The PDK used here is IHP SG13G2 with a modified .lib file: the timing, capacitance and power values were changed, while the .lef, .gds and wire RC files are unchanged. All results below are for the modified .lib, and differ from what the original PDK gives.

`config.mk`:
```
export PLATFORM = ihp-sg13g2
export DESIGN_NAME = move_ctrl_seq_flat
export DESIGN_NICKNAME = d
export VERILOG_FILES = /design/src/rtl/move_ctrl_pkg.sv /design/src/rtl/move_ctrl_seq_if.sv /design/src/rtl/step_timer.sv /design/src/rtl/move_ctrl_seq.sv /design/src/flat_wrapper.sv
export SDC_FILE = /design/constraint.sdc
export NUM_CORES = 1
export LEC_CHECK = 0
export ABC_AREA = 0
export BUFFER_PORTS_ARGS = -buffer_cell sg13g2_buf_4
export CAP_MARGIN = 20
export CORE_ASPECT_RATIO = 0.75
export CORE_MARGIN = 25
export CORE_UTILIZATION = 48
export CTS_BUF_LIST = sg13g2_buf_8 sg13g2_buf_16
export DETAILED_ROUTE_END_ITERATION = 6
export LIB_FILES = /design/modified/sg13g2_stdcell_typ_1p20V_25C.lib
export PLACE_DENSITY_LB_ADDON = 0.12
export SYNTH_ARGS = -nofsm -noshare
export SYNTH_HDL_FRONTEND = slang
export SYNTH_SLANG_ARGS = --single-unit
```
`constraint.sdc`:
```
create_clock -name clock -period 1.15 [get_ports clock]
set_input_delay 0.1725 -clock clock [delete_from_list [all_inputs] [get_ports clock]]
set_output_delay 0.1725 -clock clock [all_outputs]
set_load 0.01 [all_outputs]
```
`src/rtl/move_ctrl_pkg.sv`:
```
// move_ctrl_pkg: shared types and constants for the mfhi/mflo control sequencer.
//   state_e        : sequencer step enumeration
//   DEF_*          : default parameter values (bit indices, step length, opcodes)
//   OPC_*/RA_*     : instruction field positions within the IR
//   ir_opcode/ir_ra: field extraction helpers
package move_ctrl_pkg;

  typedef enum logic [2:0] {
    S_IDLE = 3'd0,
    S_T0   = 3'd1,
    S_T1   = 3'd2,
    S_T2   = 3'd3,
    S_DEC  = 3'd4,
    S_T3   = 3'd5
  } state_e;

  localparam int unsigned IR_W  = 32;
  localparam int unsigned GRA_W = 4;

  // Instruction field positions
  localparam int unsigned OPC_MSB = 31;
  localparam int unsigned OPC_LSB = 27;
  localparam int unsigned RA_MSB  = 26;
  localparam int unsigned RA_LSB  = 23;
  localparam int unsigned OPC_W   = OPC_MSB - OPC_LSB + 1;

  // Default datapath bit indices and timing
  localparam int unsigned DEF_ENC_W       = 32;
  localparam int unsigned DEF_STEP_CYCLES = 4;
  localparam int unsigned DEF_PC_IDX      = 20;
  localparam int unsigned DEF_MAR_IDX     = 23;
  localparam int unsigned DEF_ZLO_IDX     = 19;
  localparam int unsigned DEF_MDR_IDX     = 22;
  localparam int unsigned DEF_IR_IDX      = 21;
  localparam int unsigned DEF_HI_IDX      = 16;
  localparam int unsigned DEF_LO_IDX      = 17;

  localparam logic [OPC_W-1:0] DEF_OPC_MFHI = 5'b11001;
  localparam logic [OPC_W-1:0] DEF_OPC_MFLO = 5'b11010;

  function automatic logic [OPC_W-1:0] ir_opcode(input logic [IR_W-1:0] ir);
    return ir[OPC_MSB:OPC_LSB];
  endfunction

  function automatic logic [GRA_W-1:0] ir_ra(input logic [IR_W-1:0] ir);
    return ir[RA_MSB:RA_LSB];
  endfunction

endpackage

```
`src/rtl/move_ctrl_seq_if.sv`:
```
// move_ctrl_seq_if: handshake and datapath-control bundle of the sequencer.
//   start/cont/ir                 : control requests and IR contents into the sequencer
//   enc_input/reg_enable          : one-hot bus-source select and register load enables
//   incPC/read/Gra/Rin            : datapath strobes and register-file select
//   busy/done/err                 : sequencer status
// master = sequencer side, slave = datapath/requester side.
interface move_ctrl_seq_if
  import move_ctrl_pkg::*;
#(
  parameter int unsigned ENC_W = DEF_ENC_W
) ();

  logic             start;
  logic             cont;
  logic [IR_W-1:0]  ir;
  logic [ENC_W-1:0] enc_input;
  logic [ENC_W-1:0] reg_enable;
  logic             incPC;
  logic             read;
  logic [GRA_W-1:0] Gra;
  logic             Rin;
  logic             busy;
  logic             done;
  logic             err;

  modport master (
    input  start, cont, ir,
    output enc_input, reg_enable, incPC, read, Gra, Rin, busy, done, err
  );

  modport slave (
    output start, cont, ir,
    input  enc_input, reg_enable, incPC, read, Gra, Rin, busy, done, err
  );

endinterface

```
`src/rtl/step_timer.sv`:
```
// step_timer: remaining-cycle down-counter for one sequencer step.
//   i_clk, i_rst_n : clock, async active-low reset (counter clears to 0)
//   i_restart      : state is changing this edge; reload for a fresh step
//   o_last_c       : current cycle is the last of the step
//   o_last_nxt_c   : the cycle after the next edge will be the last of the step
module step_timer #(
  parameter int unsigned STEP_CYCLES = 4
) (
  input  logic i_clk,
  input  logic i_rst_n,
  input  logic i_restart,
  output logic o_last_c,
  output logic o_last_nxt_c
);

  localparam int unsigned CNT_W = (STEP_CYCLES > 1) ? $clog2(STEP_CYCLES) : 1;
  localparam logic [CNT_W-1:0] CNT_LOAD = CNT_W'(STEP_CYCLES - 1);

  logic [CNT_W-1:0] r_cnt;

  // Count remaining cycles; saturate at 0 while a state lingers (IDLE)
  always_ff @(posedge i_clk or negedge i_rst_n) begin
    if (!i_rst_n) begin
      r_cnt <= '0;
    end else if (i_restart) begin
      r_cnt <= CNT_LOAD;
    end else if (r_cnt != '0) begin
      r_cnt <= r_cnt - CNT_W'(1);
    end
  end

  assign o_last_c = (r_cnt == '0);
  // A restart never lands on the last cycle because steps are at least 2 long
  assign o_last_nxt_c = !i_restart && (r_cnt == CNT_W'(1));

endmodule

```
`src/rtl/move_ctrl_seq.sv`:
```
// move_ctrl_seq: control sequencer for mfhi/mflo (T0 fetch-addr, T1 read, T2 IR load,
// DEC decode, T3 execute). STEP_CYCLES must lie in 2..16.
//   clock : system clock, rising edge
//   clr   : asynchronous active-low reset, clears every output
//   bus   : move_ctrl_seq_if.master (start/cont/ir in; datapath controls and status out)
module move_ctrl_seq
  import move_ctrl_pkg::*;
#(
  parameter int unsigned       ENC_W       = DEF_ENC_W,
  parameter int unsigned       STEP_CYCLES = DEF_STEP_CYCLES,
  parameter int unsigned       PC_IDX      = DEF_PC_IDX,
  parameter int unsigned       MAR_IDX     = DEF_MAR_IDX,
  parameter int unsigned       ZLO_IDX     = DEF_ZLO_IDX,
  parameter int unsigned       MDR_IDX     = DEF_MDR_IDX,
  parameter int unsigned       IR_IDX      = DEF_IR_IDX,
  parameter int unsigned       HI_IDX      = DEF_HI_IDX,
  parameter int unsigned       LO_IDX      = DEF_LO_IDX,
  parameter logic [OPC_W-1:0]  OPC_MFHI    = DEF_OPC_MFHI,
  parameter logic [OPC_W-1:0]  OPC_MFLO    = DEF_OPC_MFLO
) (
  input  logic            clock,
  input  logic            clr,
  move_ctrl_seq_if.master bus
);

  localparam logic [ENC_W-1:0] PC_BIT  = ENC_W'(1) << PC_IDX;
  localparam logic [ENC_W-1:0] MAR_BIT = ENC_W'(1) << MAR_IDX;
  localparam logic [ENC_W-1:0] ZLO_BIT = ENC_W'(1) << ZLO_IDX;
  localparam logic [ENC_W-1:0] MDR_BIT = ENC_W'(1) << MDR_IDX;
  localparam logic [ENC_W-1:0] IR_BIT  = ENC_W'(1) << IR_IDX;
  localparam logic [ENC_W-1:0] HI_BIT  = ENC_W'(1) << HI_IDX;
  localparam logic [ENC_W-1:0] LO_BIT  = ENC_W'(1) << LO_IDX;

  state_e           r_state;
  state_e           w_state_nxt;
  logic             w_restart;
  logic             w_last;
  logic             w_last_nxt;

  logic [OPC_W-1:0] r_opcode;
  logic [GRA_W-1:0] r_ra;
  logic [OPC_W-1:0] w_opcode;
  logic [GRA_W-1:0] w_ra;
  logic             w_is_hi;
  logic             w_legal;

  logic [ENC_W-1:0] w_enc, r_enc;
  logic [ENC_W-1:0] w_ren, r_ren;
  logic             w_incpc, r_incpc;
  logic             w_read, r_read;
  logic [GRA_W-1:0] w_gra, r_gra;
  logic             w_rin, r_rin;
  logic             w_busy, r_busy;
  logic             w_done, r_done;
  logic             w_err, r_err;

  logic             w_unused_ir;
  assign w_unused_ir = ^bus.ir[RA_LSB-1:0];

  assign w_restart = (w_state_nxt != r_state);

  step_timer #(
    .STEP_CYCLES (STEP_CYCLES)
  ) u_step_timer (
    .i_clk        (clock),
    .i_rst_n      (clr),
    .i_restart    (w_restart),
    .o_last_c     (w_last),
    .o_last_nxt_c (w_last_nxt)
  );

  // Decode looks at the live IR during DEC so T3 controls can be registered on entry
  assign w_opcode = (r_state == S_DEC) ? ir_opcode(bus.ir) : r_opcode;
  assign w_ra     = (r_state == S_DEC) ? ir_ra(bus.ir)     : r_ra;
  assign w_is_hi  = (w_opcode == OPC_MFHI);
  assign w_legal  = w_is_hi || (w_opcode == OPC_MFLO);

  // State register
  always_ff @(posedge clock or negedge clr) begin
    if (!clr) begin
      r_state <= S_IDLE;
    end else begin
      r_state <= w_state_nxt;
    end
  end

  // Next-state logic
  always_comb begin
    w_state_nxt = r_state;
    case (r_state)
      S_IDLE:  if (bus.start) w_state_nxt = S_T0;
      S_T0:    if (w_last)    w_state_nxt = S_T1;
      S_T1:    if (w_last)    w_state_nxt = S_T2;
      S_T2:    if (w_last)    w_state_nxt = S_DEC;
      S_DEC:   w_state_nxt = w_legal ? S_T3 : S_IDLE;
      S_T3:    if (w_last)    w_state_nxt = bus.cont ? S_T0 : S_IDLE;
      default: w_state_nxt = S_IDLE;
    endcase
  end

  // Output logic: computed for the upcoming state so registered outputs align with it
  always_comb begin
    w_enc   = '0;
    w_ren   = '0;
    w_incpc = 1'b0;
    w_read  = 1'b0;
    w_gra   = '0;
    w_rin   = 1'b0;
    w_busy  = (w_state_nxt != S_IDLE);
    w_done  = (r_state == S_T3) && w_last;
    w_err   = (r_state == S_DEC) && !w_legal;
    case (w_state_nxt)
      S_T0: begin
        w_enc = PC_BIT;
        if (w_last_nxt) begin
          w_ren   = MAR_BIT;
          w_incpc = 1'b1;
        end
      end
      S_T1: begin
        w_enc  = ZLO_BIT;
        w_read = 1'b1;
        if (w_last_nxt) w_ren = PC_BIT | MDR_BIT;
      end
      S_T2: begin
        w_enc = MDR_BIT;
        if (w_last_nxt) w_ren = IR_BIT;
      end
      S_T3: begin
        w_enc = w_is_hi ? HI_BIT : LO_BIT;
        w_gra = w_ra;
        w_rin = w_last_nxt;
      end
      default: ;
    endcase
  end

  // Opcode and ra capture at decode
  always_ff @(posedge clock or negedge clr) begin
    if (!clr) begin
      r_opcode <= '0;
      r_ra     <= '0;
    end else if (r_state == S_DEC) begin
      r_opcode <= ir_opcode(bus.ir);
      r_ra     <= ir_ra(bus.ir);
    end
  end

  // Output registers
  always_ff @(posedge clock or negedge clr) begin
    if (!clr) begin
      r_enc   <= '0;
      r_ren   <= '0;
      r_incpc <= 1'b0;
      r_read  <= 1'b0;
      r_gra   <= '0;
      r_rin   <= 1'b0;
      r_busy  <= 1'b0;
      r_done  <= 1'b0;
      r_err   <= 1'b0;
    end else begin
      r_enc   <= w_enc;
      r_ren   <= w_ren;
      r_incpc <= w_incpc;
      r_read  <= w_read;
      r_gra   <= w_gra;
      r_rin   <= w_rin;
      r_busy  <= w_busy;
      r_done  <= w_done;
      r_err   <= w_err;
    end
  end

  assign bus.enc_input  = r_enc;
  assign bus.reg_enable = r_ren;
  assign bus.incPC      = r_incpc;
  assign bus.read       = r_read;
  assign bus.Gra        = r_gra;
  assign bus.Rin        = r_rin;
  assign bus.busy       = r_busy;
  assign bus.done       = r_done;
  assign bus.err        = r_err;

endmodule

```
`src/flat_wrapper.sv`:
```
// flat-port wrapper written by rule: the top's interface ports become plain ports
module move_ctrl_seq_flat import move_ctrl_pkg::*;
#(
  parameter int unsigned       ENC_W       = DEF_ENC_W,
  parameter int unsigned       STEP_CYCLES = DEF_STEP_CYCLES,
  parameter int unsigned       PC_IDX      = DEF_PC_IDX,
  parameter int unsigned       MAR_IDX     = DEF_MAR_IDX,
  parameter int unsigned       ZLO_IDX     = DEF_ZLO_IDX,
  parameter int unsigned       MDR_IDX     = DEF_MDR_IDX,
  parameter int unsigned       IR_IDX      = DEF_IR_IDX,
  parameter int unsigned       HI_IDX      = DEF_HI_IDX,
  parameter int unsigned       LO_IDX      = DEF_LO_IDX,
  parameter logic [OPC_W-1:0]  OPC_MFHI    = DEF_OPC_MFHI,
  parameter logic [OPC_W-1:0]  OPC_MFLO    = DEF_OPC_MFLO
)
  (clock, clr, bus_start, bus_cont, bus_ir, bus_enc_input, bus_reg_enable, bus_incPC, bus_read, bus_Gra, bus_Rin, bus_busy, bus_done, bus_err);
  move_ctrl_seq_if #(.ENC_W(ENC_W)) bus_i ();
  input  logic clock;
  input  logic clr;
  input wire logic [$bits(bus_i.start)-1:0] bus_start;
  input wire logic [$bits(bus_i.cont)-1:0] bus_cont;
  input wire logic [$bits(bus_i.ir)-1:0] bus_ir;
  output wire logic [$bits(bus_i.enc_input)-1:0] bus_enc_input;
  output wire logic [$bits(bus_i.reg_enable)-1:0] bus_reg_enable;
  output wire logic [$bits(bus_i.incPC)-1:0] bus_incPC;
  output wire logic [$bits(bus_i.read)-1:0] bus_read;
  output wire logic [$bits(bus_i.Gra)-1:0] bus_Gra;
  output wire logic [$bits(bus_i.Rin)-1:0] bus_Rin;
  output wire logic [$bits(bus_i.busy)-1:0] bus_busy;
  output wire logic [$bits(bus_i.done)-1:0] bus_done;
  output wire logic [$bits(bus_i.err)-1:0] bus_err;
  assign bus_i.start = bus_start;
  assign bus_i.cont = bus_cont;
  assign bus_i.ir = bus_ir;
  assign bus_enc_input = bus_i.enc_input;
  assign bus_reg_enable = bus_i.reg_enable;
  assign bus_incPC = bus_i.incPC;
  assign bus_read = bus_i.read;
  assign bus_Gra = bus_i.Gra;
  assign bus_Rin = bus_i.Rin;
  assign bus_busy = bus_i.busy;
  assign bus_done = bus_i.done;
  assign bus_err = bus_i.err;
  move_ctrl_seq #(.ENC_W(ENC_W), .STEP_CYCLES(STEP_CYCLES), .PC_IDX(PC_IDX), .MAR_IDX(MAR_IDX), .ZLO_IDX(ZLO_IDX), .MDR_IDX(MDR_IDX), .IR_IDX(IR_IDX), .HI_IDX(HI_IDX), .LO_IDX(LO_IDX), .OPC_MFHI(OPC_MFHI), .OPC_MFLO(OPC_MFLO)) u_core (.clock(clock), .clr(clr), .bus(bus_i));
endmodule
```
`ihp-sg13g2_excerpts/config.mk`:
```
# From ihp-sg13g2/config.mk (excerpt)
# A value set with ?= is a default, which the design's own settings replace.
export DONT_USE_CELLS += \
sg13g2_lgcp_1 \
sg13g2_sighold \
sg13g2_slgcp_1 \
sg13g2_dfrbp_2
export CORE_MARGIN ?= 17.5
export PLACE_DENSITY ?= 0.65
export MIN_ROUTING_LAYER    ?= Metal2
export MAX_ROUTING_LAYER    ?= Metal5
```
`ihp-sg13g2_excerpts/tech.lef`:
```
# From ihp-sg13g2/lef/sg13g2_tech.lef (excerpt)
LAYER Metal2
  TYPE ROUTING ;
  DIRECTION VERTICAL ;
  PITCH 0.48 ;
  WIDTH 0.20 ;
END Metal2
LAYER Metal3
  TYPE ROUTING ;
  DIRECTION HORIZONTAL ;
  PITCH 0.42 ;
  WIDTH 0.20 ;
END Metal3
LAYER Metal4
  TYPE ROUTING ;
  DIRECTION VERTICAL ;
  PITCH 0.48 ;
  WIDTH 0.20 ;
END Metal4
LAYER Metal5
  TYPE ROUTING ;
  DIRECTION HORIZONTAL ;
  PITCH 0.42 ;
  WIDTH 0.20 ;
END Metal5
# From ihp-sg13g2/lef/sg13g2_stdcell.lef (excerpt)
SITE CoreSite
  CLASS CORE ;
  SIZE 0.48 BY 3.78 ;
END CoreSite
```
`ihp-sg13g2_excerpts/setRC.tcl`:
```
# From ihp-sg13g2/setRC.tcl (excerpt)
# Resistance in kohm and capacitance in pF, per um of wire. Final timing uses extracted values instead.
set_layer_rc -layer Metal2 -resistance 2.53519E-03 -capacitance 1.69121E-04
set_layer_rc -layer Metal3 -resistance 1.54329E-03 -capacitance 1.82832E-04
set_layer_rc -layer Metal4 -resistance 6.31424E-04 -capacitance 1.66454E-04
set_layer_rc -layer Metal5 -resistance 6.84051E-04 -capacitance 8.57431E-05
set_wire_rc -signal -resistance 2.07259E-03 -capacitance 1.73072E-04
set_wire_rc -clock -resistance 2.48603E-03 -capacitance 1.44812E-04
```
`ihp-sg13g2_excerpts/modified/cells.lib`:
```
/* modified .lib (not the original values) */
/* Excerpt of the modified library that the flow read. It holds, for a selection of cell families,
   the type with the most instances after synthesis of run 1. Some cells of the worst setup path
   after layout of run 1 are included. Delay tables are given for some arcs of that path, cut to the
   rows and columns near its slews and loads. Where several tables fit an arc's edges, the slowest
   sets its delay; tables that set no delay on this path are left out. Further tables are examples,
   with their first few index points only. Other cells, attributes and tables are omitted. */
/* /design/modified/sg13g2_stdcell_typ_1p20V_25C.lib (modified) */
library (sg13g2_stdcell_typ_1p20V_25C) {
  delay_model : table_lookup;
  capacitive_load_unit (1,pf);
  leakage_power_unit : "1pW";
  time_unit : "1ns";
  voltage_unit : "1V";
  nom_voltage : 1.2;
  power_lut_template (POWER_7x7ds1) {
    variable_1 : input_transition_time;
    variable_2 : total_output_net_capacitance;
  }
  lu_table_template (TIMING_DELAY_7x7ds1) {
    variable_1 : input_net_transition;
    variable_2 : total_output_net_capacitance;
  }
  power_lut_template (passive_POWER_7x1ds1) {
    variable_1 : input_transition_time;
  }
  cell (sg13g2_a21oi_1) {
    area : 9.072;
    cell_leakage_power : 67.5414;
    pin (Y) {
      direction : "output";
      function : "!((A1*A2)+B1)";
      timing () {
        related_pin : "A1";
        timing_sense : negative_unate;
        timing_type : combinational;
        cell_rise (TIMING_DELAY_7x7ds1) {
          index_1 ("0.0186, 0.0966");
          index_2 ("0.001, 0.0234");
          values ( \
            "0.0253315, 0.0964996", \
            "0.0392298, 0.114027" \
          );
        }
      }
    }
    pin (A1) {
      direction : "input";
      capacitance : 0.00274267;
    }
    pin (A2) {
      direction : "input";
      capacitance : 0.00277504;
    }
    pin (B1) {
      direction : "input";
      capacitance : 0.00261924;
    }
  }
  cell (sg13g2_and2_1) {
    area : 9.072;
    cell_leakage_power : 149.995;
    pin (X) {
      direction : "output";
      function : "(A*B)";
      timing () {
        related_pin : "A";
        timing_sense : positive_unate;
        timing_type : combinational;
        cell_rise (TIMING_DELAY_7x7ds1) {
          index_1 ("0.0186, 0.0966, 0.174");
          index_2 ("0.001, 0.0234, 0.039");
          values ( \
            "0.0324858, 0.0661902, 0.0876046", \
            "0.0482587, 0.0824401, 0.103817", \
            "0.0586094, 0.0931956, 0.114684" \
          );
        }
      }
    }
    pin (A) {
      direction : "input";
      capacitance : 0.00216118;
    }
    pin (B) {
      direction : "input";
      capacitance : 0.0021557;
    }
  }
  cell (sg13g2_buf_1) {
    area : 7.2576;
    cell_leakage_power : 116.936;
    pin (X) {
      direction : "output";
      function : "A";
      internal_power () {
        related_pin : "A";
        rise_power (POWER_7x7ds1) {
          index_1 ("0.0186, 0.0966, 0.174");
          index_2 ("0.001, 0.0234");
          values ( \
            "0.00611443, 0.00655313", \
            "0.00582406, 0.00618365", \
            "0.00586471, 0.0061285" \
          );
        }
      }
    }
    pin (A) {
      direction : "input";
      capacitance : 0.00228602;
    }
  }
  cell (sg13g2_buf_4) {
    area : 14.5152;
    pin (X) {
      direction : "output";
      function : "A";
      timing () {
        related_pin : "A";
        timing_sense : positive_unate;
        timing_type : combinational;
        cell_rise (TIMING_DELAY_7x7ds1) {
          index_1 ("0.0186, 0.0966");
          index_2 ("0.001, 0.0936, 0.156");
          values ( \
            "0.0411004, 0.0849538, 0.110487", \
            "0.065286, 0.109825, 0.135225" \
          );
        }
      }
    }
    pin (A) {
      direction : "input";
      capacitance : 0.00373917;
    }
  }
  cell (sg13g2_dfrbpq_1) {
    area : 48.9888;
    cell_leakage_power : 433.939;
    pin (Q) {
      direction : "output";
      function : "IQ";
      timing () {
        related_pin : "CLK";
        timing_sense : non_unate;
        timing_type : rising_edge;
        cell_rise (TIMING_DELAY_7x7ds1) {
          index_1 ("0.0186, 0.0966, 0.174");
          index_2 ("0.001, 0.0234, 0.039");
          values ( \
            "0.0859716, 0.121856, 0.14568", \
            "0.106636, 0.142836, 0.166724", \
            "0.120754, 0.156888, 0.180769" \
          );
        }
      }
    }
    pin (CLK) {
      direction : "input";
      capacitance : 0.00227114;
      internal_power () {
        rise_power (passive_POWER_7x1ds1) {
          index_1 ("0.0186, 0.0966, 0.174");
          values ( \
            "0.0102735, 0.00991427, 0.00993882" \
          );
        }
      }
    }
    pin (D) {
      direction : "input";
      capacitance : 0.00116409;
    }
    pin (RESET_B) {
      direction : "input";
      capacitance : 0.00417106;
    }
    ff (IQ,IQN) {
      clear : "RESET_B'";
      clocked_on : "CLK";
      next_state : "D";
    }
  }
  cell (sg13g2_inv_1) {
    area : 5.4432;
    cell_leakage_power : 53.5527;
    pin (Y) {
      direction : "output";
      function : "!(A)";
      timing () {
        related_pin : "A";
        timing_sense : negative_unate;
        timing_type : combinational;
        cell_rise (TIMING_DELAY_7x7ds1) {
          index_1 ("0.0186, 0.0966");
          index_2 ("0.001, 0.0234");
          values ( \
            "0.0180969, 0.0747093", \
            "0.0350534, 0.112094" \
          );
        }
      }
    }
    pin (A) {
      direction : "input";
      capacitance : 0.00309685;
    }
  }
  cell (sg13g2_mux2_1) {
    area : 18.144;
    cell_leakage_power : 167.511;
    pin (X) {
      direction : "output";
      function : "(!S*A0)+(S*A1)";
      timing () {
        related_pin : "A0";
        timing_sense : positive_unate;
        timing_type : combinational;
        cell_rise (TIMING_DELAY_7x7ds1) {
          index_1 ("0.0186, 0.0966, 0.174");
          index_2 ("0.001, 0.0234, 0.039");
          values ( \
            "0.0505456, 0.0957274, 0.124127", \
            "0.0732667, 0.118661, 0.147123", \
            "0.0887282, 0.134694, 0.163247" \
          );
        }
      }
    }
    pin (A0) {
      direction : "input";
      capacitance : 0.00244688;
    }
    pin (A1) {
      direction : "input";
      capacitance : 0.00253846;
    }
    pin (S) {
      direction : "input";
      capacitance : 0.00444427;
    }
  }
  cell (sg13g2_nand2_1) {
    area : 7.2576;
    cell_leakage_power : 95.8698;
    pin (Y) {
      direction : "output";
      function : "!(A*B)";
      timing () {
        related_pin : "A";
        timing_sense : negative_unate;
        timing_type : combinational;
        cell_rise (TIMING_DELAY_7x7ds1) {
          index_1 ("0.0186, 0.0966, 0.174");
          index_2 ("0.001, 0.0234");
          values ( \
            "0.0120405, 0.046036", \
            "0.023164, 0.0686419", \
            "0.028715, 0.0865532" \
          );
        }
      }
    }
    pin (A) {
      direction : "input";
      capacitance : 0.00265506;
    }
    pin (B) {
      direction : "input";
      capacitance : 0.00273987;
    }
  }
  cell (sg13g2_nor2_1) {
    area : 7.2576;
    cell_leakage_power : 77.9481;
    pin (Y) {
      direction : "output";
      function : "!(A+B)";
      timing () {
        related_pin : "A";
        timing_sense : negative_unate;
        timing_type : combinational;
        cell_rise (TIMING_DELAY_7x7ds1) {
          index_1 ("0.0186, 0.0966, 0.174");
          index_2 ("0.001, 0.0234");
          values ( \
            "0.020974, 0.0864585", \
            "0.0328053, 0.10202", \
            "0.039234, 0.115598" \
          );
        }
      }
    }
    pin (A) {
      direction : "input";
      capacitance : 0.00228051;
    }
    pin (B) {
      direction : "input";
      capacitance : 0.00218929;
    }
  }
  cell (sg13g2_o21ai_1) {
    area : 9.072;
    cell_leakage_power : 92.4472;
    pin (Y) {
      direction : "output";
      function : "!((A1+A2)*B1)";
      timing () {
        related_pin : "A2";
        timing_sense : negative_unate;
        timing_type : combinational;
        cell_rise (TIMING_DELAY_7x7ds1) {
          index_1 ("0.0186, 0.0966");
          index_2 ("0.039, 0.0648, 0.108");
          values ( \
            "0.197479, 0.305676, 0.486325", \
            "0.219427, 0.327696, 0.508761" \
          );
        }
        cell_fall (TIMING_DELAY_7x7ds1) {
          index_1 ("0.0186, 0.0966");
          index_2 ("0.001, 0.0234");
          values ( \
            "0.0239867, 0.0815405", \
            "0.038165, 0.102932" \
          );
        }
      }
      timing () {
        related_pin : "B1";
        timing_sense : negative_unate;
        timing_type : combinational;
        when : "(!A1 * A2)";
        cell_fall (TIMING_DELAY_7x7ds1) {
          index_1 ("0.174, 0.3294, 0.6408");
          index_2 ("0.001, 0.0234");
          values ( \
            "0.0380375, 0.121181", \
            "0.0466519, 0.152931", \
            "0.0577624, 0.198723" \
          );
        }
      }
      internal_power () {
        related_pin : "B1";
        rise_power (POWER_7x7ds1) {
          index_1 ("0.0186, 0.0966");
          index_2 ("0.001, 0.0234, 0.039");
          values ( \
            "0.00141543, 0.00184466, 0.00183829", \
            "0.00128725, 0.0016474, 0.00167997" \
          );
        }
      }
    }
    pin (A1) {
      direction : "input";
      capacitance : 0.0028321;
    }
    pin (A2) {
      direction : "input";
      capacitance : 0.0028061;
    }
    pin (B1) {
      direction : "input";
      capacitance : 0.00269609;
    }
  }
  cell (sg13g2_tielo) {
    area : 7.2576;
    cell_leakage_power : 34.1303;
    pin (L_LO) {
      direction : "output";
      function : "0";
    }
  }
  cell (sg13g2_xnor2_1) {
    area : 14.5152;
    cell_leakage_power : 151.918;
    pin (Y) {
      direction : "output";
      function : "!(A^B)";
      timing () {
        related_pin : "A";
        timing_sense : non_unate;
        timing_type : combinational;
        cell_rise (TIMING_DELAY_7x7ds1) {
          index_1 ("0.0186, 0.0966");
          index_2 ("0.001, 0.0234");
          values ( \
            "0.0391652, 0.134219", \
            "0.0589952, 0.15738" \
          );
        }
      }
    }
    pin (A) {
      direction : "input";
      capacitance : 0.00573423;
    }
    pin (B) {
      direction : "input";
      capacitance : 0.00519008;
    }
  }
}
```
# results with the modified .lib
Word-level counts from Yosys, hierarchy flattened. Index checks and enable logic that the tools add are counted.

Eq/ne operators: 13. Reduce and logical (&&, ||, !) cells: 11. Multiplexer cells: 23. Add/subtract/negate cells: 1.

Operators by type and width (count): $pmux W32 S4 (1); $pmux W32 S3 (1); $mux W24 (1); $mux W23 (1); $mux W22 (1); $mux W18 (1); $mux W3 (6); $pmux W3 S6 (1); $eq A3 B2 Y1 const B (4); $eq A5 B5 Y1 const B (2); $eq A3 B3 Y1 const B (3); $mux W4 (2); $eq A3 B1 Y1 const B (2); $mux W1 (5); $mux W5 (1); $mux W2 (2); $reduce_bool A2 Y1 (2); $logic_and A1 B1 Y1 (3); $logic_not A3 Y1 (1); $ne A3 B3 Y1 (1); $reduce_bool A3 Y1 (1); $eq A2 B1 Y1 const B (1); $logic_not A1 Y1 (2); $logic_not A2 Y1 (1); other kinds (2) (2).

Input bits: 36. Register bits after elaboration: 88. Logic and storage cells: 61. Output and inout port bits: 74.

Longest topological paths before layout. Gate-level depths: netlist of run 1.

Depth after elaboration: 11. Depth in mapped cells: 5. Gate-level depth less buffers: 4.

Hierarchy. From an unflattened synthesis of run 1, not the netlist that was laid out.

Cells, all modules: 170. Area total of the unflattened synthesis: 2777.8 um^2.

Modules (own cells, without submodules): move_ctrl_seq (cells each 163, seq. area each 1371.7 um^2, instances 1, area an instance 2620.0 um^2); step_timer (cells each 7, seq. area each 98.0 um^2, instances 1, area an instance 157.9 um^2).

Worst setup path before layout of run 1. Ideal clock, no wire load.

Path kind: in2reg. Start point: input port bus_ir[29]. End point: register u_core.r_rin, in the netlist u_core.bus.Rin. Setup time: 63 ps. Data required time: 1087 ps. Data arrival time: 406 ps. Stages: 5. Path slack: 681 ps. Buffers on the path: 1. Cells stage by stage: nand3b_1 > o21ai_1 > o21ai_1 > buf_2 > nor2_1.

Longest elaborated chain between the ends: 9. Elaborated cells between the ends (all ways): 11. Those cells by class: eq/ne: 4; mux: 4; reduce/logical: 3.

Ends and longest elaborated chain: start, declared (RTL line flat_wrapper.sv:22) `input wire logic [$bits(bus_i.ir)-1:0] bus_ir;`; $mux W5 *; $eq A5 B5 Y1 (on tied branches) (RTL line move_ctrl_seq.sv:75, move_ctrl_seq.sv:76); $logic_or A1 B1 Y1 * (RTL line move_ctrl_seq.sv:76) `assign w_legal = w_is_hi || (w_opcode == OPC_MFLO);`; $mux W3 * (RTL line move_ctrl_seq.sv:95) `S_DEC: w_state_nxt = w_legal ? S_T3 : S_IDLE;`; $pmux W3 S6 * (RTL line move_ctrl_seq.sv:90) `case (r_state)`; $ne A3 B3 Y1 (RTL line move_ctrl_seq.sv:60) `assign w_restart = (w_state_nxt != r_state);`; $logic_not A1 Y1 (RTL line step_timer.sv:34) `assign o_last_nxt_c = !i_restart && (r_cnt == CNT_W'(1));`; $logic_and A1 B1 Y1 (RTL line step_timer.sv:34); $mux W1 * (RTL line move_ctrl_seq.sv:112) `case (w_state_nxt)`; via u_core.w_rin (RTL line move_ctrl_seq.sv:52) `logic w_rin, r_rin;`; end signal, assigned (RTL line move_ctrl_seq.sv:167) `r_rin <= w_rin;`; end, declared (RTL line move_ctrl_seq.sv:52).

The timed path passes the listed nets; every way through them passes the cells marked *. A chain may end at the register's enable or synchronous reset.

Final worst setup path of run 1.
Start point: input port bus_ir[28]. End point: register u_core.r_state[2].

Longest elaborated chain between the ends: 5. Elaborated cells between the ends (all ways): 6. Those cells by class: eq/ne: 2; mux: 3; reduce/logical: 1.

Ends and longest elaborated chain: $mux W5 *; $eq A5 B5 Y1 (on tied branches) (RTL line move_ctrl_seq.sv:75, move_ctrl_seq.sv:76); $logic_or A1 B1 Y1 * (RTL line move_ctrl_seq.sv:76); $mux W3 * (RTL line move_ctrl_seq.sv:95); $pmux W3 S6 * (RTL line move_ctrl_seq.sv:90); via u_core.w_state_nxt[2] (RTL line move_ctrl_seq.sv:35) `state_e w_state_nxt;`; end signal, assigned (RTL line move_ctrl_seq.sv:83) `r_state <= w_state_nxt;`; end, declared (RTL line move_ctrl_seq.sv:34) `state_e r_state;`.

Marks and branches as above.

The excerpt's cells in the synthesized netlist of run 1.
Cells by type: buf_1 (count 61, area of all instances 442.7 um^2); dfrbpq_1 (count 30, area of all instances 1469.7 um^2); o21ai_1 (count 12, area of all instances 108.9 um^2); nand2_1 (count 8, area of all instances 58.1 um^2); nor2_1 (count 8, area of all instances 58.1 um^2); mux2_1 (count 6, area of all instances 108.9 um^2); inv_1 (count 5, area of all instances 27.2 um^2); a21oi_1 (count 4, area of all instances 36.3 um^2); xnor2_1 (count 2, area of all instances 29.0 um^2); and2_1 (count 1, area of all instances 9.1 um^2); tielo (count 1, area of all instances 7.3 um^2); other types (17) (count 42, area of all instances 480.7 um^2); total (count 180, area of all instances 2835.8 um^2).

Slew, load and delay along the final worst setup path of run 1. Loads are pin plus wire capacitance. Wire resistance can move a delay away from a plain table lookup.

Path kind: in2reg. Input arrival: 0.1725 ns.

Arcs: buf_4 (arc A -> X, transitions rise -> rise, wire delay to the input 0.0001 ns, input slew 0.0002 ns, load 0.0156 pF, arc delay 0.0422 ns); xnor2_1 (arc A -> Y, transitions rise -> rise, wire delay to the input 0.0002 ns, input slew 0.0182 ns, load 0.0116 pF, arc delay 0.0839 ns); o21ai_1 (arc A2 -> Y, transitions rise -> fall, wire delay to the input 0.0001 ns, input slew 0.0865 ns, load 0.0036 pF, arc delay 0.0436 ns); o21ai_1 (arc A2 -> Y, transitions fall -> rise, wire delay to the input 0.0000 ns, input slew 0.0259 ns, load 0.0391 pF, arc delay 0.1996 ns); o21ai_1 (arc B1 -> Y, transitions rise -> fall, wire delay to the input 0.0003 ns, input slew 0.2469 ns, load 0.0024 pF, arc delay 0.0477 ns).

Data arrival time: 0.5904 ns. Data required time: 1.1718 ns. Path slack: 0.5813 ns.

# results with the modified .lib
==> results of run 1 <==
stage by stage:
| stage | hold WS (ns) | instances | utilization, % | cell area [sq um] |
|---|---|---|---|---|
| after floorplan | 0.144 | 234 | - | 3230 |
| after global placement | 0.160 | 212 | 58.0 | 3270 |
| after detailed placement | 0.160 | 212 | 58.0 | 3270 |
| after CTS | 0.161 | 223 | 62.0 | 3500 |
| after global routing | 0.177 | 223 | 62.0 | 3500 |
| final | 0.164 | 223 | 62.0 | 3500 |
cells by family after synthesis:
group,share of synthesized area [%]
buffers and inverters,18.0
xor gates and xnor gates,1.02
AOI/OAI and AO/OA,7.67
other,0.256
and+or+nand+nor,15.3
muxes,5.95
DFF,51.8
state kept, by name (all words and copies together), names as in the netlist:
signal,cells
u_core.r_state,3
u_core.bus.enc_input,5
u_core.bus.Gra,4
u_core.r_opcode,5
u_core.u_step_timer.r_cnt,2
u_core.bus.reg_enable,3
u_core.bus.Rin,1
u_core.bus.done,1
u_core.bus.busy,1
u_core.r_ra,4
u_core.bus.err,1
power groups by stage:
| stage | Combinational, mW | Sequential, mW | Clock [mW] |
|---|---|---|---|
| final | 1.05 | 1.86 | 0.887 |
| after global placement | 1.02 | 1.85 | 0 |
| after global routing | 1.18 | 1.89 | 0.954 |
| after detailed placement | 1.04 | 1.87 | 0 |
| after CTS | 1.05 | 1.86 | 0.904 |
| after floorplan | 0.736 | 1.84 | 0 |
final cells by class:
cell class	instances	area, sq um	area share [%]
Timing Repair Buffer	41	523	14.9
Tie cell	55	399	11.4
Multi-Input combinational cell	80	849	24.3
Clock buffer	9	212	6.07
Inverter	6	34.5	0.985
Clock inverter	2	10.9	0.311
Sequential cell	30	1470	42.0
critical path, stage by stage:
cell and delay [ns]:
sg13g2_buf_4 0.04, sg13g2_xnor2_1 0.08, sg13g2_o21ai_1 0.04, sg13g2_o21ai_1 0.20, sg13g2_o21ai_1 0.05
synthesized netlist by cell type:
cell | count | share of area, %
sg13g2_mux2_2 | 3 | 2.1
sg13g2_nor2b_2 | 3 | 1.3
sg13g2_inv_1 | 5 | 0.96
sg13g2_tielo | 1 | 0.26
sg13g2_and2_1 | 1 | 0.32
sg13g2_a22oi_1 | 3 | 1.1
sg13g2_nand3_1 | 2 | 0.64
sg13g2_nor2b_1 | 7 | 2.2
sg13g2_xnor2_1 | 2 | 1.0
sg13g2_nand3b_1 | 3 | 1.3
sg13g2_nor2_2 | 2 | 0.77
sg13g2_nor3_1 | 3 | 0.96
sg13g2_buf_2 | 1 | 0.32
sg13g2_buf_1 | 61 | 16
sg13g2_nand4_1 | 1 | 0.38
sg13g2_nor4_1 | 2 | 0.77
sg13g2_nand2_1 | 8 | 2.0
sg13g2_a21oi_1 | 4 | 1.3
sg13g2_nor2_1 | 8 | 2.0
sg13g2_a21o_1 | 2 | 0.90
sg13g2_a221oi_1 | 1 | 0.51
sg13g2_inv_2 | 1 | 0.26
sg13g2_dfrbpq_1 | 30 | 52
sg13g2_buf_8 | 1 | 0.83
sg13g2_mux2_1 | 6 | 3.8
sg13g2_o21ai_1 | 12 | 3.8
sg13g2_nand2b_2 | 1 | 0.51
sg13g2_nand2b_1 | 6 | 1.9
routing by layer:
layer   up-vias  track usage, %  wire length, microns
Metal2      473            12.3                  2930
Metal5        -               0                     0
Metal1      587               -                     -
Metal3       29            8.94                  2930
Metal4        0               0                   123
worst max-delay path by stage:
stage | cells after the start | slack (ns) | endpoint
CTS | 4 | 0.58 | u_core.r_state[2]
finish | 5 | 0.58 | u_core.r_state[2]
global placement | 5 | 0.49 | u_core.r_state[2]
detailed placement | 5 | 0.49 | u_core.r_state[2]
global route | 4 | 0.51 | u_core.r_state[2]
floorplan | 5 | 0.68 | u_core.bus.Rin
==> metrics list, run 1 <==
- The run finished with clean final reports.
- The design draws 3.79 mW.
- Reg-to-reg slack, setup: 0.59 ns
- Number of core rows: 17
- Of the total power, registers draw 49.0%.
- Headroom to the max-slew limit: 90.2%
* First-pass GRT wire length: 8990 microns
- Power dissipated by switching net loads: 861 uW
* Synthesized area per cell: 15.8 sq um
- The number of global-route vias before repair is 1,220.
- Number of antenna violations at the first check in global routing: 0
- CTS built an H-tree with a depth of 3.
- Deepest clock path buffer count: 2
* Clock skew: 0.00185 ns
- Clock-pin slew was measured on the worst setup and hold paths at 0.01 ns.
* Tap cells: 0
- After detailed routing, the number of remaining DRC violations is 0.
* Share of final-layout standard cells stronger than drive strength 1: 22.4%
- Post-CTS repair changed the size of 0 cells.
* Data arrival, critical path: 0.59 ns
- Number of library cell types mapped by synthesis: 28
* Via density per instance: 4.88
* Final clock period utilization by the worst path: 49.5%
- Startpoint of the most critical setup path: bus_ir[28]
- Worst setup path class: primary input to flip-flop
* Reg-to-Reg Start: u_core.r_state[2]
- In the final design database the tool counted 259 nets.
- Synthesis handed over a netlist of 180 instances.
* Die X: 139 microns
- Final Hold Fails: 0
* Count of buffers inserted at the top-level ports: 31
* Number of pins exceeding their max-slew limit in the final report: 0
- Counting instances, the worst hold path has a depth of 1.
* Die footprint: 0.0162 sq mm
- The tool flagged a number of max-cap violations equal to 0.
* Fin worst setup slack: 0.581 ns
* Layout Area Growth over Synthesis: 23.4%
* Buffers inserted during post-CTS setup optimization: 0
- The first routing iteration left 115 violations.
* Clock root cell: sg13g2_buf_8
- Entering global routing, the biggest net connects 9 pins.
* #FFs+latches synth: 30
- Detailed placement finished with a half-perimeter wire length of 5020 microns.
- The initial utilization of the core area, before any placement, comes to 50.2%.
* Total of warnings raised by yosys: 1
* Total core area: 0.00564 sq mm
* Final wirelength: 5980 microns
- Sequential fraction of the synthesis area: 51.8%
- After routing, the total negative slack on setup checks comes to 0 ns.
- Number of fill cells in the layout: 291
* Pleak: 108 nW
* Clock tree from TritonCTS: done
* I/O pin count: 110
- Global Route Usage Sum: 5.23%
- Detailed-routing iteration count for the pre-antenna-repair pass: 4
* Average wire length per cell after detail routing: 26.8 microns
- Along the worst path, the maximum fanout reaches 8.
- Combinational share of power: 27.6%
- The final route contains 1,089 vias.
* Clock Latency Late Sink: 0.09 ns
* TritonCTS Buffers: 9
* Endpoint of the worst-slack reg-to-reg timing path: u_core.r_state[2]
- Fmax achieved: 1760 MHz
- Net switching is 22.7% of the power.
- In this run the cell area of the synthesized design comes to 0.00284 sq mm.
- Count of antenna diodes in the layout: 0
- Commonest cells after routing, fill and taps aside: sg13g2_tielo (55), sg13g2_buf_4 (31), sg13g2_dfrbpq_1 (30)
* Total overflow reported by the global router: 0
- In this run the vertical extent of the chip is 117 microns.
- Routed Antenna Nets: 0
- Least-Margin Pin Slew: 0.247 ns
- The max-fanout violation count is 0.
- Post-CTS Hold Buffers: 0
- The worst register-to-register path has a depth of 4.
- STA classifies the critical path startpoint as a primary input.
- Internal power comes to 2.93 mW.
- Setup repair after global routing left no endpoint under its margin.
* Worst Hold Endpoint: u_core.r_state[1]
- Hold Crit Class: flip-flop to flip-flop
- Min-delay src: u_core.r_state[2]
- GPL Wtd Cong: 0.527
- Setup violations remaining at the end of the flow were counted as 0.
- Most frequent standard cell in the layout excluding fill and tap cells: sg13g2_tielo
- Sort of element at the end of the critical path: flip-flop
- Pwr Density: 1080 mW/mm^2
- CTS saw 30 sinks.
- Per report_power, the clock group accounts for 23.4% of the total.
* Worst setup slack before clock tree synthesis: 0.490 ns
* Post-layout minimum cycle time: 0.569 ns
- STA puts the critical path data required time at 1.17 ns.
- Across the VDD grid, the largest voltage drop is 7.47 mV.
Power figures use the tool's default switching activity.
==> run 2: changes to the inputs <==
--- a/config.mk
+++ b/config.mk
@@ -5,12 +5,12 @@
 export SDC_FILE = /design/constraint.sdc
 export NUM_CORES = 1
 export LEC_CHECK = 0
-export ABC_AREA = 0
+export ABC_AREA = 1
 export BUFFER_PORTS_ARGS = -buffer_cell sg13g2_buf_4
 export CAP_MARGIN = 20
 export CORE_ASPECT_RATIO = 0.75
 export CORE_MARGIN = 25
-export CORE_UTILIZATION = 48
+export CORE_UTILIZATION = 44
 export CTS_BUF_LIST = sg13g2_buf_8 sg13g2_buf_16
 export DETAILED_ROUTE_END_ITERATION = 6
 export LIB_FILES = /design/modified/sg13g2_stdcell_typ_1p20V_25C.lib
==> constraint.sdc (replaced) <==
create_clock -name clock -period 0.8 [get_ports clock]
set_input_delay 0.12 -clock clock [delete_from_list [all_inputs] [get_ports clock]]
set_output_delay 0.12 -clock clock [all_outputs]
set_load 0.01 [all_outputs]
# results with the modified .lib
==> run 2 against run 1 <==
Sequential share of layout area decreased by 0.22 points. Clock power increased by 44%. Largest power group unchanged. Cell count increased by 9.9%. Routed wire length decreased by 4.3%. Synthesized area increased by 0.19%.
==> metrics list, run 2 <==
- Routed Antenna Nets: 0 (unchanged)
- The clock skew is 0.00140 ns (-0.000457 ns).
* Final wirelength: 5720 microns (-4.3%)
* Top post-synthesis cells by area: sg13g2_dfrbpq_1 (52%), sg13g2_buf_1 (15%), sg13g2_nor2_1 (7.7%)
- Die X: 143 microns (+2.9%)
* Largest net degree at the start of global routing: 9 (unchanged)
- The worst IR drop on VDD came to 21.3 mV (+180%).
- The number of sinks driven by the clock tree was 30 (unchanged).
- TritonCTS built the clock tree.
- The XOR/XNOR share of the synthesized area is 0% (-1.0 points).
- Total Neg Setup Slack: 0 ns (unchanged)
- Buffers inserted during post-CTS setup optimization: 0 (unchanged)
- Total core area: 0.00627 sq mm (+11%)
* Max-fanout violation count: 0 (unchanged)
- The worst setup path is launched from a flip-flop.
- Fmax achieved: 1450 MHz
- The max-capacitance violation count was 0 (unchanged).
- The number of DRC violations after detailed routing was 0 (unchanged).
- Average wire length per cell after detail routing: 23.4 microns (-13%)
* Synth top area share: 51.7% (-0.10 points)
- The initial antenna violation count was 0 (unchanged).
- First-pass GRT wire length: 8290 microns (-7.8%)
* Final Hold Fails: 0 (unchanged)
* Final clock period utilization by the worst path: 85.9%
- The relative slew slack is 95.7% (+5.5 points).
- The number of global-route vias before repair came to 1,153 (-5.5%).
* Number of pins exceeding their max-slew limit in the final report: 0 (unchanged)
* Data arrival, critical path: 0.71 ns (+0.12 ns)
* Total overflow reported by the global router: 0 (unchanged)
* Dominant combinational cell family by area after synthesis: simple AND/OR/NAND/NOR gates
- Among all flip-flop cells after synthesis, the most frequent one is sg13g2_dfrbpq_1.
* Tap cells: 0 (unchanged)
- The required time of the worst setup path was 0.83 ns (-0.34 ns).
- The worst-margin pin slew came to 0.109 ns (-0.138 ns).
- The number of levels in the clock H-tree is 3 (unchanged).
- Startpoint of the most critical setup path: u_core.r_state[2]
- Via density per instance: 4.33 (-11%)
- Metal4 global-route usage: 0% (unchanged)
- I/O pin count: 110 (unchanged)
- Cells after synthesis: 201 (+12%)
- Hold Path Depth: 3 (+2)
- The startpoint identified for the worst hold timing path is bus_ir[29].
- Total setup violations reported at the end of the flow: 0 (unchanged)
* Final nets: 281 (+8.5%)
- The total of flip-flops plus latches after synthesis was 30 (unchanged).
* Overall power of the completed layout: 5.11 mW (+35%)
- Leaving out fill and tap cells, the most frequent cell in the layout is sg13g2_tielo.
- The Metal2 routing resource usage after global routing came to 11.7% (-0.62 points).
- Minimum hold slack: 0.125 ns (-0.0383 ns)
- Starting Density: 45.3% (-4.9 points)
* GPL Wtd Cong: 0.527 (about the same)
- Die span in y: 120 microns (+2.6%)
- Global Route Usage Sum: 4.75% (-0.47 points)
* Share of synthesized cell area in and, or, nand and nor gates: 26.3% (+11 points)
- The critical path in this run is classified as flip-flop to flip-flop.
- The Metal3 usage in global routing was 7.72% (-1.2 points).
- Synthesized area per cell: 14.1 sq um (-10%)
- The total area of multi-input combinational cells was 820 sq um (-3.4%).
- The total power divided by cell area is 1450 mW/mm^2 (+34%).
- The length of the first detailed-routing pass in iterations was 4 (unchanged).
- The number of filler cells placed in the layout is 367 (+26%).
* Fin cells: 245 (+9.9%)
- Summed over all instances, the cell type with the most area after synthesis is sg13g2_dfrbpq_1.
- Sequential fraction of the synthesis area: 51.7% (-0.10 points)
- The number of cells upsized or downsized after cts was 0 (unchanged).
* Die footprint: 0.0171 sq mm (+5.6%)
- Total half-perimeter wirelength after legalization and detailed placement: 4790 microns (-4.6%)
- Sort of element at the end of the critical path: flip-flop
- Count of antenna diodes in the layout: 0 (unchanged)
* Reg-to-Reg Start: u_core.r_state[2]
- Grt peak-use layer: Metal2
* Pleak: 128 nW (+18%)
* Total of warnings raised by yosys: 1 (unchanged)
* Post-layout minimum cycle time: 0.688 ns
- Hold Crit Class: primary input to flip-flop
- Fraction of synthesized area in multiplexers: 0% (-6.0 points)
- Setup repair after global routing left no endpoint under its margin.
- The area of placed instances is 0.00329 sq mm (+0.55%).
- Leaving out fill and tap cells, the most frequent cells in the layout are sg13g2_tielo (55), sg13g2_buf_4 (31), sg13g2_nor2_1 (30), sg13g2_dfrbpq_1 (30), sg13g2_inv_1 (17).
- Clock root cell: sg13g2_buf_8
- The compound-gate portion of the synthesized area is 2.55% (-5.1 points).
* Highest fanout seen on the critical path: 7 (-1)
- The clock-pin slew reported for the worst setup and hold paths after clock tree synthesis came to 0.01 ns (about the same).
* Outcome: complete, no violations
* Final non-filler cell area: 0.00352 sq mm (+0.52%)
- Compared with the post-synthesis result, the final layout area differs by 23.8%.
* Cell with the most instances after synthesis: sg13g2_buf_1
- Post-CTS Hold Buffers: 0 (unchanged)
- Deepest clock path buffer count: 2 (unchanged)
* TritonCTS Buffers: 9 (unchanged)
- The number of DRC markers in iteration 0 is 61 (-47%).
- Combined flip-flop and latch cell area: 0.00147 sq mm (unchanged)
* Share of final-layout standard cells stronger than drive strength 1: 23.7% (+1.3 points)
* Clock Latency Late Sink: 0.09 ns (about the same)
- Inst Count DP: 234 (+10%)
- The via count of the routed design is 1,061 (-2.6%).
- Ranked by instance count, the synthesized netlist is headed by sg13g2_buf_1 (58), sg13g2_dfrbpq_1 (30), sg13g2_nor2_1 (30), sg13g2_inv_1 (15), sg13g2_nand2_1 (13).
- Number of core rows: 18 (+1)
- Post-synthesis instance area: 0.00284 sq mm (+0.19%)
* Number of cells traversed by the worst register-to-register path: 11 (+7)
* Number of library cell types mapped by synthesis: 20 (-29%)
- Count of buffers inserted at the top-level ports: 31 (unchanged)
[run 2: report_power, final]
| group | internal, mW | switching (mW) |
|---|---|---|
| Clock | 0.889 | 0.393 |
| Combinational | 0.611 | 0.655 |
| Sequential | 2.44 | 0.123 |
[run 2: final timing paths]
path                                             end  slack (ns)
min reg2reg                       u_core.r_opcode[2]        0.15
max in group asynchronous          u_core.r_state[0]        0.47
min                               u_core.r_opcode[2]        0.13
min in group asynchronous         u_core.r_opcode[1]        0.14
max reg2reg                u_core.bus.reg_enable[23]        0.11
max                        u_core.bus.reg_enable[23]        0.11
[run 2: kinds of logic (layout without fill, tap and decap cells)]
| logic type | count (synthesis) | after routing |
|---|---|---|
| DFF | 30 | 30 |
| AOI/OAI and AO/OA | 8 | 8 |
| and+or+nand+nor | 86 | 86 |
| other | 1 | 55 |
| buffers and inverters | 76 | 66 |
[run 2: per-layer routing]
| metal | wire [microns] | share of wire (%) |
|---|---|---|
| Metal2 | 3130 | 55 |
| Metal3 | 2570 | 45 |
| Metal4 | 29 | 0.51 |
| Metal5 | 0 | 0 |
[run 2: through the flow]
step                setup slack (ns)  utilization [%]
floorplan                      0.220                -
global placement              0.0996             52.5
detailed placement             0.115             52.5
CTS                            0.118             56.1
global route                  0.0243             56.1
finish                         0.112             56.1
[run 2: cell type report]
class | count | area share [%]
clock buffers | 9 | 6.04
clock inverters | 2 | 0.310
inverters | 17 | 2.84
multi-input cells | 94 | 23.3
flip-flops and latches | 30 | 41.8
tie cells | 55 | 11.4
repair buffers | 38 | 14.3
[run 2: worst max-delay path, cell delays in order (launching register included)]
cell,delay [ns]
sg13g2_dfrbpq_1,0.12
sg13g2_inv_4,0.03
sg13g2_nor3_2,0.09
sg13g2_buf_2,0.07
sg13g2_nor2b_1,0.01
sg13g2_nor2_1,0.03
sg13g2_nor2_1,0.02
sg13g2_nor2_1,0.03
sg13g2_nor3_2,0.02
sg13g2_nor3_1,0.09
sg13g2_nand3_1,0.07
sg13g2_nor3_2,0.04
==> run 3: changes to the inputs <==
--- a/config.mk
+++ b/config.mk
@@ -6,7 +6,7 @@
 export NUM_CORES = 1
 export LEC_CHECK = 0
 export ABC_AREA = 1
-export BUFFER_PORTS_ARGS = -buffer_cell sg13g2_buf_4
+export BUFFER_PORTS_ARGS = -buffer_cell sg13g2_buf_2
 export CAP_MARGIN = 20
 export CORE_ASPECT_RATIO = 0.75
 export CORE_MARGIN = 25
@@ -17,4 +17,5 @@
 export PLACE_DENSITY_LB_ADDON = 0.12
 export SYNTH_ARGS = -nofsm -noshare
 export SYNTH_HDL_FRONTEND = slang
+export SYNTH_HIERARCHICAL = 1
 export SYNTH_SLANG_ARGS = --single-unit
# results with the modified .lib
==> run 3 against run 2 <==
Non-clock buffer count grew 7. Sequential share of layout area grew 1.8 points. Fmax shrank 3.7%. Via count shrank 2.6%. Register-to-register slack lost 0.03 ns. Hold slack gained 0.0071 ns. Clock skew grew 0.00083 ns. First-iteration DRC count shrank 11%. Combinational power grew 10%. Synthesized area shrank 1.3%. Count of clock-buffer cells in the layout is the same. Critical endpoint is now u_core/bus.reg_enable[22].
==> metrics list, run 3 <==
* Largest Register: u_core/r_opcode
* Share of final-layout standard cells stronger than drive strength 1: 30.1% (+6.4 points)
- Leading area contributor after synthesis: sg13g2_dfrbpq_1
- The least setup slack across all paths after layout is 0.0857 ns (-0.0267 ns).
- Total overflow reported by the global router: 0 (unchanged)
- Final clock period utilization by the worst path: 89.3% (+3.3 points)
* Endpoint of the worst-slack reg-to-reg timing path: u_core/bus.reg_enable[22]
* Top FF cell, synth: sg13g2_dfrbpq_1
- The number of levels in the clock H-tree was 3 (unchanged).
- Number of cells traversed by the worst register-to-register path: 15 (+4)
* Final wirelength: 5630 microns (-1.6%)
- Reg-to-reg slack, setup: 0.09 ns (-0.03 ns)
- Die span in y: 119 microns (-0.38%)
- Reg-to-Reg Start: u_core/r_state[2]
- Die X: 142 microns (-0.42%)
- The wire length of the first global-routing pass was 7800 microns (-5.8%).
- The max-capacitance violation count was 0 (unchanged).
- The library cell used most frequently in the layout, excluding fill and tap cells, is sg13g2_tielo.
- In the layout the commonest cells are sg13g2_tielo (55), sg13g2_buf_2 (32), sg13g2_dfrbpq_1 (30).
- The post-detailed-route count of antenna-violating nets is 0 (unchanged).
* Global Route Usage Sum: 4.51% (-0.24 points)
* Post-synthesis instance area: 0.00281 sq mm (-1.3%)
- The total power divided by cell area was 1560 mW/mm^2 (+7.3%).
* Total of warnings raised by yosys: 5 (+4)
* I/O pin count: 110 (unchanged)
- The largest fanout on the critical path is 6 (-1).
* Final Hold Fails: 0 (unchanged)
- The worst-margin pin slew came to 0.109 ns (-0.000250 ns).
- #FFs+latches synth: 30 (unchanged)
- Layout Area Growth over Synthesis: 20.1%
* Cells after synthesis: 185 (-8.0%)
* Number of flip-flops in the largest register: 5
* Via count: 1,033 (-2.6%)
* Count of buffers inserted at the top-level ports: 31 (unchanged)
- The worst path arrival time is 0.74 ns (+0.03 ns).
- The sequential area share after synthesis was 52.4% (+0.67 points).
- Pleak: 118 nW (-7.9%)
- Tap cells: 0 (unchanged)
- By area the synthesized netlist is led by sg13g2_dfrbpq_1 (52%), sg13g2_buf_1 (15%), sg13g2_nor2_1 (5.7%).
- The number of sinks driven by the clock tree came to 30 (unchanged).
- Cell with the most instances after synthesis: sg13g2_buf_1
- The maximum frequency from static timing analysis came to 1400 MHz (-3.7%).
- The number of core rows was 17 (-1).
- The worst hold slack after final layout is 0.132 ns (+0.00709 ns).
- TritonCTS Buffers: 9 (unchanged)
- The last weighted congestion value of the routability-driven placer was 0.556 (+5.5%).
- The largest net degree at the start of global routing came to 9 (unchanged).
* Combined flip-flop and latch cell area: 0.00147 sq mm (unchanged)
- Overall power of the completed layout: 5.25 mW (+2.8%)
* Number of DRC markers after the initial detailed-route iteration: 54 (-11%)
- The number of setup violations in the final report is 0 (unchanged).
* Total core area: 0.00589 sq mm (-6.0%)
* Outcome: complete, no violations
- Capturing element of the worst setup path: u_core/bus.reg_enable[22]
* Area occupied by multi-input gates: 771 sq um (-6.0%)
* Via density per instance: 4.38 (+1.1%)
- The number of filler cells placed in the layout came to 327 (-11%).
- The final period demand of the worst path is 0.714 ns (+0.0267 ns).
- The clock latency of the later-clocked register in the worst-skew pair came to 0.09 ns (about the same).
* Clock root cell: sg13g2_buf_8
- Sort of element at the end of the critical path: flip-flop
- The detailed placement HPWL was 4850 microns (+1.2%).
* Final nets: 272 (-3.2%)
- Startpoint of the most critical setup path: u_core/r_state[2]
* Starting Density: 47.6% (+2.3 points)
- The post-placement worst setup slack was 0.0445 ns (-0.0705 ns).
* Post-CTS clock slew at the launch and capture registers of the worst setup and hold paths: 0.01 ns (about the same)
* Total Neg Setup Slack: 0 ns (unchanged)
* Clock skew: 0.00223 ns (+0.000830 ns)
- Total DRC errors in the routed layout: 0 (unchanged)
* Required time of the critical path: 0.82 ns (about the same)
* Number of pins exceeding their max-slew limit in the final report: 0 (unchanged)
- Synth top area share: 52.4% (+0.67 points)
* Max-fanout violation count: 0 (unchanged)
- The wire length per cell came to 23.9 microns (+2.2%).
- The average size of a mapped cell was 15.2 sq um (+7.3%).
- Deepest clock path buffer count: 2 (unchanged)
- Worst setup path class: flip-flop to flip-flop
- Detailed-routing iteration count for the pre-antenna-repair pass: 4 (unchanged)
- Count of antenna diodes in the layout: 0 (unchanged)
- Peak supply drop: 18.2 mV (-15%)
* Die footprint: 0.0169 sq mm (-0.79%)
- TritonCTS built the clock tree.
- Type of element launching the critical path: flip-flop
- The initial antenna violation count was 0 (unchanged).
* Hold Crit Class: primary input to flip-flop
- The distinct cell type count of the synthesized netlist is 22 (+10%).
- Headroom to the max-slew limit: 95.7% (about the same)
- Synth cell count leaders: sg13g2_buf_1 (58), sg13g2_dfrbpq_1 (30), sg13g2_nor2_1 (22), sg13g2_nor2b_1 (14), sg13g2_inv_1 (10)
- The number of global-route vias before repair is 1,089 (-5.6%).
==> run 3: logic make-up after synthesis <==
| family | Yosys count | synth area share, % |
|---|---|---|
| multiplexers | 4 | 2.85 |
| other | 1 | 0.259 |
| buffers and inverters | 76 | 20.1 |
| AND/OR/NAND/NOR | 70 | 22.9 |
| flip-flops | 30 | 52.4 |
| AO/OA/AOI/OAI | 4 | 1.49 |
==> run 3: layout make-up <==
| type | instances | share of cell area (%) |
|---|---|---|
| Clock buffer | 9 | 6.30 |
| Inverter | 17 | 3.56 |
| Clock inverter | 2 | 0.323 |
| Multi-Input combinational cell | 78 | 22.9 |
| Sequential cell | 30 | 43.6 |
| Tie cell | 55 | 11.9 |
| Timing Repair Buffer | 45 | 11.4 |
==> run 3: power breakdown <==
group          internal [mW]  switching (mW)
Sequential              2.45           0.135
Clock                  0.889           0.377
Combinational          0.706           0.693
Total                   4.04            1.20
==> run 3: timing repair <==
action	in CTS	in global routing
hold buffers	0	0
setup buffers	0	4
setup endpoints to repair	0	3
resized for setup	0	3
==> run 3: per-stage QoR <==
stage / util (%) / cell area (sq um) / instances
floorplan: - / 3200 / 239
global placement: 52.7 / 3110 / 221
detailed placement: 52.7 / 3110 / 221
CTS: 56.5 / 3330 / 232
global route: 57.2 / 3370 / 236
finish: 57.2 / 3370 / 236
==> run 3: worst min path at each step <==
stage | slack, ns | startpoint | end | cells after the start
floorplan | 0.14 | u_core/r_opcode[1] | u_core/r_opcode[1] | 2
global placement | 0.15 | u_core/r_opcode[1] | u_core/r_opcode[1] | 2
detailed placement | 0.15 | u_core/r_opcode[0] | u_core/r_opcode[0] | 2
CTS | 0.13 | bus_ir[27] | u_core/r_opcode[0] | 3
global route | 0.13 | bus_ir[27] | u_core/r_opcode[0] | 3
finish | 0.13 | bus_ir[27] | u_core/r_opcode[0] | 3
==> run 3: worst max-delay path: stages, from the launching register on <==
cell	delay, ns
sg13g2_dfrbpq_1	0.11
sg13g2_inv_4	0.03
sg13g2_nor3_2	0.08
sg13g2_buf_1	0.06
sg13g2_nor2b_1	0.01
sg13g2_nor2_1	0.03
sg13g2_nor2_2	0.02
sg13g2_nor2_2	0.03
sg13g2_nor3_2	0.02
sg13g2_nor2b_2	0.05
sg13g2_nor2b_1	0.02
sg13g2_nor2b_1	0.03
sg13g2_nand2_1	0.03
sg13g2_nor3_2	0.05
sg13g2_inv_1	0.04
sg13g2_nor3_1	0.05
==> run 3: per-layer routing <==
layer | share of wire (%) | wire (microns) | global-route usage [%]
Metal5 | 0 | 0 | 0
Metal2 | 48 | 2720 | 10.2
Metal4 | 1.3 | 73 | 0
Metal3 | 50 | 2840 | 8.08
